**config.mk**
```make
export PLATFORM = asap7
export DESIGN_NAME = serial_subtractor_nbit
export DESIGN_NICKNAME = d
export VERILOG_FILES = /design/src/rtl/serial_subtractor_nbit.sv
export SDC_FILE = /design/constraint.sdc
export NUM_CORES = 1
export LEC_CHECK = 0
export BUFFER_PORTS_ARGS = -buffer_cell BUFx2_ASAP7_75t_R
export CORE_MARGIN = 1.2
export CORE_UTILIZATION = 40
export CORNER = TC
export CTS_BUF_LIST = BUFx16f_ASAP7_75t_R
export DETAILED_ROUTE_END_ITERATION = 10
export HOLD_SLACK_MARGIN = 2.0
export MAX_ROUTING_LAYER = M5
export PLACE_DENSITY = 0.69
export SYNTH_ARGS = -nofsm -noshare
export SYNTH_HDL_FRONTEND = slang
export SYNTH_SLANG_ARGS = --single-unit
```
**constraint.sdc**
```tcl
# times in ps, capacitances in fF
create_clock -name clk -period 620 [get_ports clk]
set_input_delay 31 -clock clk [delete_from_list [all_inputs] [get_ports clk]]
set_output_delay 31 -clock clk [all_outputs]
set_load 5 [all_outputs]
```
**src/rtl/serial_subtractor_nbit.sv**
```systemverilog
// Bit-serial N-bit subtractor: D = A - B - Bin, one bit per clock, LSB first,
// through a single full-subtractor cell and a borrow flip-flop.
module serial_subtractor_nbit #(
  parameter int N  = 4,
  parameter int CW = 3
) (
  input  logic         clk,
  input  logic         rst_n,
  input  logic         start,
  input  logic [N-1:0] A,
  input  logic [N-1:0] B,
  input  logic         Bin,
  output logic [N-1:0] D,
  output logic         Bout,
  output logic         Z,
  output logic         busy,
  output logic         done
);

  typedef enum logic [1:0] {
    S_IDLE,
    S_SHIFT,
    S_DONE
  } state_t;

  state_t        state, state_nx;
  logic [N-1:0]  a_sr, a_sr_nx;
  logic [N-1:0]  b_sr, b_sr_nx;
  logic          br, br_nx;
  logic [CW-1:0] count, count_nx;
  logic [N-1:0]  d_nx;
  logic          bout_nx, z_nx, busy_nx, done_nx;

  logic          d_bit, br_bit;
  logic [N-1:0]  d_shift;

  always_ff @(posedge clk) begin
    if (!rst_n) begin
      state <= S_IDLE;
      a_sr  <= '0;
      b_sr  <= '0;
      br    <= 1'b0;
      count <= '0;
      D     <= '0;
      Bout  <= 1'b0;
      Z     <= 1'b0;
      busy  <= 1'b0;
      done  <= 1'b0;
    end else begin
      state <= state_nx;
      a_sr  <= a_sr_nx;
      b_sr  <= b_sr_nx;
      br    <= br_nx;
      count <= count_nx;
      D     <= d_nx;
      Bout  <= bout_nx;
      Z     <= z_nx;
      busy  <= busy_nx;
      done  <= done_nx;
    end
  end

  always_comb begin
    // Full-subtractor cell on the current LSBs; result bit enters D at the MSB.
    d_bit    = a_sr[0] ^ b_sr[0] ^ br;
    br_bit   = (~a_sr[0] & b_sr[0]) | (~(a_sr[0] ^ b_sr[0]) & br);
    d_shift  = {d_bit, D[N-1:1]};

    state_nx = state;
    a_sr_nx  = a_sr;
    b_sr_nx  = b_sr;
    br_nx    = br;
    count_nx = count;
    d_nx     = D;
    bout_nx  = Bout;
    z_nx     = Z;
    busy_nx  = busy;
    done_nx  = 1'b0;

    unique case (state)
      S_IDLE: begin
        if (start) begin
          a_sr_nx  = A;
          b_sr_nx  = B;
          br_nx    = Bin;
          count_nx = '0;
          d_nx     = '0;
          busy_nx  = 1'b1;
          state_nx = S_SHIFT;
        end
      end
      S_SHIFT: begin
        d_nx     = d_shift;
        br_nx    = br_bit;
        a_sr_nx  = a_sr >> 1;
        b_sr_nx  = b_sr >> 1;
        count_nx = count + CW'(1);
        if (count == CW'(N - 1)) begin
          state_nx = S_DONE;
          busy_nx  = 1'b0;
          done_nx  = 1'b1;
          bout_nx  = br_bit;
          z_nx     = (d_shift == '0);
        end
      end
      S_DONE: begin
        state_nx = S_IDLE;
      end
      default: begin
        state_nx = S_IDLE;
        busy_nx  = 1'b0;
      end
    endcase
  end

endmodule

```
==> metrics, run 1 <==
status=finished clean; Seq cells post-synth=22; Final Setup Violations=0; setup bufs post-CTS=0; worst-path fanout max=13; post-synthesis cell type count=23; cell family with most CP delay=flip-flops; GRT Overall Usage=5.78%; die height=8.50 um; Max Clock Skew=1.38 ps; cell breakdown of the critical path=INVx1, OAI21x1, OA211x2, OR2x6; clock root buffer=BUFx16f; drt total wl=241 um; vias per cell=5.72; cell count after synthesis=116; Crit. End Element=register; CTS Hold Bufs=0; die area=72.3 um2; gpl congestion=0.530; # resized after CTS=0; vias in the first global route=968; Lkg Pwr=15.7 nW; slowest stage cell, crit path=DFFHQNx1; Iter 0 DRT Violations=17; I/O Buffers=19; number of placement rows=22; total congestion overflow=0; synth-to-layout area growth=21.0%; Num CTS Buffers=3; CP Class=register to register; worst skew pair latency=36 ps; final max-slew violation count=0; largest net degree at the start of global routing=20; Storage cell area=6.42 um2; most frequent cells in the layout=DFFHQNx1 (22), INVx1 (19), BUFx2 (19); post-route ant nets=0; share of cells above drive strength 1=35.3%; RSZ-0062 raised after global routing=false; crit share post-route=39.9%; Arr. time, crit path=273 ps; Core Area=35.9 um2; required time of the worst setup path=646 ps; final core utilization=50.1%; die width=8.50 um; commonest non-fill, non-tap cell in the layout=DFFHQNx1; fmax=4040 MHz; Pwr Density=6160 mW/mm2; first-pass GRT wire length=409 um; fillers=192; startpoint class of the critical path=register; post-DP HPWL=178 um; ant diodes=0; Post-Syn Nets=129; final hold vios=0; syn avg cell area=0.128 um2; sequential area share after synthesis=43.1%; total negative slack=0 ps; minimum clock period=247 ps; Pre-antenna DRT Iters=2; total number of vias=1013; clock-pin transition on the worst setup and hold timing paths=11 ps; yosys warns=1; HP Class=primary input to register; area of the multi-input gates=6.95 um2; Sink Count=22; peak ir drop on the vdd network=2900 uV; Avg WL per Cell=1.36 um; H-Tree Depth=1; Max-slew headroom=68.3%; Synth Cell Area=14.9 um2; io pins=20; Final nets=147; DRC=0; Max stage delay on crit path=86 ps; Initial Util=41.4%; Buffers & Inverters on Critical Path=1; CTS tree=built; number of max-cap violations=0; Least-Margin Pin Slew=102 ps; Max clock buf depth=2
==> power by group <==
| part | switching (W) | internal, W |
|---|---|---|
| logic | 0.00000668 | 0.00000692 |
| registers | 0.00000196 | 0.0000451 |
| clock network | 0.0000161 | 0.0000342 |
==> through the flow <==
| step | worst slack, ps | cell area (um2) | total power [W] | cells | hold WS, ps |
|---|---|---|---|---|---|
| floorplan | 410 | 14.9 | 0.0000592 | 116 | 53.5 |
| global placement | 376 | 17.0 | 0.0000617 | 173 | 76.7 |
| detailed placement | 372 | 17.0 | 0.0000616 | 173 | 76.2 |
| CTS | 374 | 18.0 | 0.000112 | 177 | 36.8 |
| global route | 359 | 18.0 | 0.000113 | 177 | 37.4 |
| finish | 373 | 18.0 | 0.000111 | 177 | 37.0 |
==> kinds of logic (layout without fill, tap and decap cells) <==
kind of cell	count (synthesis)	count (layout)	share of synthesized area (%)
AND/OR/NAND/NOR	36	36	22.9
AO/OA/AOI/OAI	31	31	22.4
buffers and inverters	26	43	10.2
flip-flops	22	22	43.1
adder cells (fa/ha/maj)	1	1	1.37
==> cells in the mapped netlist <==
cell	count	area share [%]
NOR2x1	12	7.1
BUFx2	4	2.0
AOI22x1	1	0.98
AND4x1	1	0.69
INVx5	1	0.69
NAND2x1	7	4.1
AND3x1	1	0.59
AND2x4	1	0.98
AND2x2	6	3.5
OR4x1	1	0.69
INVx1	19	5.6
OA211x2	13	10
FAx1	1	1.4
OR3x1	4	2.4
OAI21x1	1	0.78
BUFx6f	2	2.0
OR5x1	1	0.78
DFFHQNx1	22	43
NOR2x2	1	0.98
AO21x1	10	5.9
AO32x1	5	3.9
OA21x2	1	0.69
OR2x6	1	1.2
==> worst register-to-register path, stage delays in order (launching register included) <==
cell,delay [ps]
DFFHQNx1,86
INVx1,45
OAI21x1,45
OA211x2,40
OR2x6,21
==> cell type report <==
type	instances	share of cell area, %
inverters	20	5.18
clock inverters	1	0.405
repair buffers	19	7.69
well taps	44	7.13
multi-input cells	68	38.6
clock buffers	3	5.34
flip-flops and latches	22	35.6
==> flip-flops by register name, summed over array words and instances, names as in the netlist <==
name and count:
Bout 1, D 4, Z 1, a_sr 4, b_sr 4, br 1
busy 1, count 3, done 1, state 2
==> routing by layer <==
layer  GRT usage (%)  part of all wire (%)  vias to the layer above  wire length [um]
M1                 -                     -                      420                 -
M2              10.1                    44                      535               105
M6                 -                     0                        0                 0
M3              8.04                    43                       48               103
M7                 -                     0                        -                 0
M4              2.01                   7.9                       10                19
M5              1.55                   5.0                        0                12
==> final timing paths <==
kind                  from        to  slack (ps)  depth (start not counted)
setup / recovery  state[0]  count[2]         373                          4
hold / removal        A[3]   a_sr[3]          37                          3
setup reg to reg  state[0]  count[2]         373                          4
hold reg to reg       D[3]      D[2]          75                          3
Power figures use the tool's default switching activity.
==> run 2, diff against run 1 <==
==> constraint.sdc (replaced) <==
# times in ps, capacitances in fF
create_clock -name clk -period 250 [get_ports clk]
set_input_delay 12.5 -clock clk [delete_from_list [all_inputs] [get_ports clk]]
set_output_delay 12.5 -clock clk [all_outputs]
set_load 5 [all_outputs]
==> run 2 against run 1 <==
  * Clock skew up 0.44 ps
  * Fmax up 8.5%
  * Sequential power up 150%
  * Worst setup slack worse by 350 ps
  * Die area unchanged
  * Register-to-register slack worse by 350 ps
  * Non-clock buffer count up 2
  * Total power up 150%
  * Clock power up 140%
  * Via count up 0.99%
  * Routed wire length up 2.5%
  * Critical path type unchanged
  * Largest power group unchanged
==> metrics, run 2 (synthesis gave the netlist of run 1 again) <==
clock root buffer=BUFx16f (unchanged); Lkg Pwr=16.0 nW (was 15.7 nW); io pins=20 (unchanged); Final Setup Violations=0 (unchanged); Design Area, Final=18.2 um2 (was 18.0 um2); total congestion overflow=0 (unchanged); number of max-cap violations=0 (unchanged); ant diodes=0 (unchanged); power share of the combinational group=12.6% (was 12.3%); placed inst area=17.1 um2 (was 17.0 um2); # resized after CTS=0 (unchanged); CTS tree=built (unchanged); Least-Margin Pin Slew=69.4 ps (was 102 ps); total negative slack=0 ps (unchanged); clock network power share=44.8% (was 45.3%); switching power=0.0000601 W (was 0.0000247 W); drt total wl=247 um (was 241 um); final hold vios=0 (unchanged); largest net degree at the start of global routing=20 (unchanged); required time of the worst setup path=275 ps (was 646 ps); minimum clock period=228 ps (was 247 ps); peak ir drop on the vdd network=5430 uV (was 2900 uV); Reg power frac=42.5% (was 42.4%); commonest non-fill, non-tap cell in the layout=DFFHQNx1 (unchanged); H-Tree Depth=1 (unchanged); DRC=0 (unchanged); status=finished clean (unchanged); crit share post-route=91.2% (was 39.9%); fmax=4380 MHz (was 4040 MHz); Core Area=35.9 um2 (unchanged); number of placement rows=22 (unchanged); Avg WL per Cell=1.38 um (was 1.36 um); Sink Count=22 (unchanged); synth-to-layout area growth=22.0% (was 21.0%); Pre-antenna DRT Iters=2 (unchanged); setup bufs post-CTS=0 (unchanged); Max clock buf depth=2 (unchanged); GRT Overall Usage=6.04% (was 5.78%); die height=8.50 um (unchanged); vias per cell=5.72 (about the same); Initial Util=41.4% (unchanged); die area=72.3 um2 (unchanged); Arr. time, crit path=253 ps (was 273 ps); CTS Hold Bufs=0 (unchanged); Final nets=149 (was 147); most frequent cells in the layout=DFFHQNx1 (22), INVx1 (19), BUFx2 (19) (unchanged); vias in the first global route=986 (was 968); post-DP HPWL=191 um (was 178 um); Max Clock Skew=1.83 ps (was 1.38 ps); Iter 0 DRT Violations=26 (was 17); startpoint class of the critical path=register (unchanged); fillers=181 (was 192); design internal power=0.000214 W (was 0.0000862 W); clock-pin transition on the worst setup and hold timing paths=11 ps (about the same); I/O Buffers=19 (unchanged); first-pass GRT wire length=418 um (was 409 um); RSZ-0062 raised after global routing=false (unchanged); final max-slew violation count=0 (unchanged); Num CTS Buffers=3 (unchanged); worst-path fanout max=9 (was 13); Max-slew headroom=78.3% (was 68.3%); worst skew pair latency=37 ps (was 36 ps); gpl congestion=0.524 (was 0.530); Crit. End Element=register (unchanged); switch share=22.0% (was 22.3%); Pwr Density=15100 mW/mm2 (was 6160 mW/mm2); CP Class=register to register (unchanged); top flop regs=D: 4 flops, a_sr: 4 flops, b_sr: 4 flops (unchanged); post-route ant nets=0 (unchanged); HP Class=primary input to register (unchanged); share of cells above drive strength 1=36.3% (was 35.3%); die width=8.50 um (unchanged); total number of vias=1023 (was 1013)
-- run 2: cell types whose count changed in the layout (fill, tap and decap cells not counted) --
cell	before	now
INVx3	1	0
INVx2	0	1
BUFx3	0	2
-- run 2: path summary, 6_finish.rpt --
path,startpoint,to,slack (ps),cells past startpoint
worst min-delay path,B[3],b_sr[3],18,3
worst max register to register,state[0],count[2],22,4
worst max-delay path,state[0],count[2],22,4
worst min register to register,D[3],D[2],75,3
-- run 2: metal layers --
layer | vias to the layer above | global-route usage, % | routed length (um)
M1 | 424 | - | -
M2 | 540 | 9.90 | 103
M3 | 47 | 9.05 | 112
M4 | 12 | 2.01 | 18
M5 | 0 | 1.67 | 12
M6 | 0 | - | 0
M7 | - | - | 0
-- run 2: power by group through the flow --
stage,clock [W],sequential [W],combinational (W)
after global routing,0.000127,0.000117,0.0000367
after floorplan,0,0.000118,0.0000288
final,0.000123,0.000116,0.0000346
after detailed placement,0,0.000119,0.0000346
after CTS,0.000124,0.000116,0.0000348
after global placement,0,0.000119,0.0000344
-- run 2: cell type report --
cell class / count / area, um2 / area share (%)
tap: 44 / 1.28 / 7.06
clock buffer: 3 / 0.962 / 5.30
multi-input combinational: 68 / 6.95 / 38.3
clock inverter: 1 / 0.0583 / 0.321
timing repair buffer: 21 / 1.56 / 8.59
sequential: 22 / 6.42 / 35.3
inverter: 20 / 0.933 / 5.14
-- run 2: metrics by stage --
stage,setup WS (ps),utilization [%],total power (W),instances,hold WS (ps)
2_1_floorplan,39.9,-,0.000147,116,35.0
3_3_place_gp,25.6,47.7,0.000153,175,57.9
3_5_place_dp,21.6,47.7,0.000153,175,58.0
4_1_cts,23.0,50.6,0.000275,179,18.0
5_1_grt,10.6,50.6,0.000281,179,17.6
6_report,21.9,50.6,0.000274,179,17.9
-- run 2: worst max-delay path, stage by stage (launching register included) --
cell	delay, ps
DFFHQNx1	75
INVx1	38
OAI21x1	43
OA211x2	39
OR2x6	21
==> run 3, diff against run 2 <==
==> constraint.sdc (replaced) <==
# times in ps, capacitances in fF
create_clock -name clk -period 230 [get_ports clk]
set_input_delay 11.5 -clock clk [delete_from_list [all_inputs] [get_ports clk]]
set_output_delay 11.5 -clock clk [all_outputs]
set_load 5 [all_outputs]
==> run 3 against run 2 <==
  * Combinational power up 18%
  * Routed wire length up 2.0%
  * Worst setup slack worse by 9.9 ps
  * First-iteration DRC count up 12%
  * Sequential power up 9%
  * Clock power up 6%
  * Critical path type unchanged
  * Critical endpoint is now b_sr[1]
  * Largest cell class unchanged
==> metrics, run 3 (synthesis gave the netlist of run 1 again) <==
CTS tree=built (unchanged); minimum clock period=218 ps (was 228 ps); Max-slew headroom=80.0% (was 78.3%); HP Class=primary input to register (unchanged); setup bufs post-CTS=0 (unchanged); I/O Buffers=19 (unchanged); post-route ant nets=0 (unchanged); Lkg Pwr=16.5 nW (was 16.0 nW); most frequent cells in the layout=DFFHQNx1 (22), INVx1 (19), BUFx2 (19) (unchanged); worst-path fanout max=17 (was 9); number of placement rows=22 (unchanged); hold_ws=17.8 ps (was 17.9 ps); number of max-cap violations=0 (unchanged); CTS Hold Bufs=0 (unchanged); required time of the worst setup path=260 ps (was 275 ps); io pins=20 (unchanged); ant diodes=0 (unchanged); Crit. End Element=register (unchanged); Final Setup Violations=0 (unchanged); final max-slew violation count=0 (unchanged); top flop regs=D: 4 flops, a_sr: 4 flops, b_sr: 4 flops (unchanged); RSZ-0062 raised after global routing=false (unchanged); die area=72.3 um2 (unchanged); gpl congestion=0.525 (was 0.524); Max clock buf depth=2 (unchanged); post-DP HPWL=193 um (was 191 um); commonest non-fill, non-tap cell in the layout=DFFHQNx1 (unchanged); clock root buffer=BUFx16f (unchanged); Arr. time, crit path=248 ps (was 253 ps); vias in the first global route=1027 (was 986); Initial Util=41.4% (unchanged); final core utilization=51.4% (was 50.6%); final hold vios=0 (unchanged); Core Area=35.9 um2 (unchanged); first-pass GRT wire length=424 um (was 418 um); Max Clock Skew=1.87 ps (was 1.83 ps); peak ir drop on the vdd network=6010 uV (was 5430 uV); total number of vias=1037 (was 1023); Final WS setup=12.1 ps (was 21.9 ps); worst slack at placement=12.6 ps (was 21.6 ps); r2r setup slk=12 ps (was 22 ps); Final nets=153 (was 149); status=finished clean (unchanged); total congestion overflow=0 (unchanged); Pre-antenna DRT Iters=2 (unchanged); vias per cell=5.70 (was 5.72); Num CTS Buffers=3 (unchanged); die height=8.50 um (unchanged); Least-Margin Pin Slew=64.0 ps (was 69.4 ps); fillers=197 (was 181); H-Tree Depth=1 (unchanged); DRC=0 (unchanged); # resized after CTS=0 (unchanged); Iter 0 DRT Violations=29 (was 26); GRT Overall Usage=6.10% (was 6.04%); drt total wl=252 um (was 247 um); worst skew pair latency=36 ps (was 37 ps); crit share post-route=94.7% (was 91.2%); area of the multi-input gates=6.95 um2 (unchanged); fmax=4590 MHz (was 4380 MHz); CP Class=register to register (unchanged); Sink Count=22 (unchanged); Power, Total=0.000296 W (was 0.000274 W); synth-to-layout area growth=24.0% (was 22.0%); clock-pin transition on the worst setup and hold timing paths=11 ps (about the same); die width=8.50 um (unchanged); share of cells above drive strength 1=37.7% (was 36.3%); startpoint class of the critical path=register (unchanged); largest net degree at the start of global routing=20 (unchanged); Storage cell area=6.42 um2 (unchanged); Pwr Density=16000 mW/mm2 (was 15100 mW/mm2); Avg WL per Cell=1.38 um (about the same); total negative slack=0 ps (unchanged)
[run 3: stage by stage]
| step | area [um2] | cells |
|---|---|---|
| final | 18.5 | 182 |
| after global routing | 18.5 | 182 |
| after CTS | 18.5 | 182 |
| after detailed placement | 17.5 | 179 |
| after global placement | 17.5 | 179 |
| after floorplan | 14.9 | 116 |
[run 3: worst paths after layout]
kind                            depth (start not counted)  startpoint       to
worst min-delay path                                    3        B[3]  b_sr[3]
worst max register to register                          5    state[1]  b_sr[1]
worst min register to register                          3        D[3]     D[2]
worst max-delay path                                    5    state[1]  b_sr[1]
[run 3: metal layers]
layer	vias up	track usage (%)	routed length, um
M3	51	9.14	119
M5	0	2.16	14
M7	-	-	0
M2	542	10.0	96
M1	431	-	-
M6	0	-	0
M4	13	1.54	22
[run 3: final cells by class]
type,count,share of cell area [%]
sequential,22,34.8
inverter,20,5.06
multi-input combinational,68,37.7
tap,44,6.95
clock buffer,3,5.21
timing repair buffer,25,10.3
[run 3: report_power, final]
part / internal, W / switching, W
Clock: 0.0000904 / 0.0000392
Sequential: 0.000122 / 0.00000398
Combinational: 0.0000207 / 0.0000200
Total: 0.000233 / 0.0000631
[run 3: critical path, cell delays in order, from the launching register on]
cell	delay (ps)
DFFHQNx1	65
BUFx3	35
AND2x4	34
NOR2x1	16
AO21x1	23
OA211x2	31
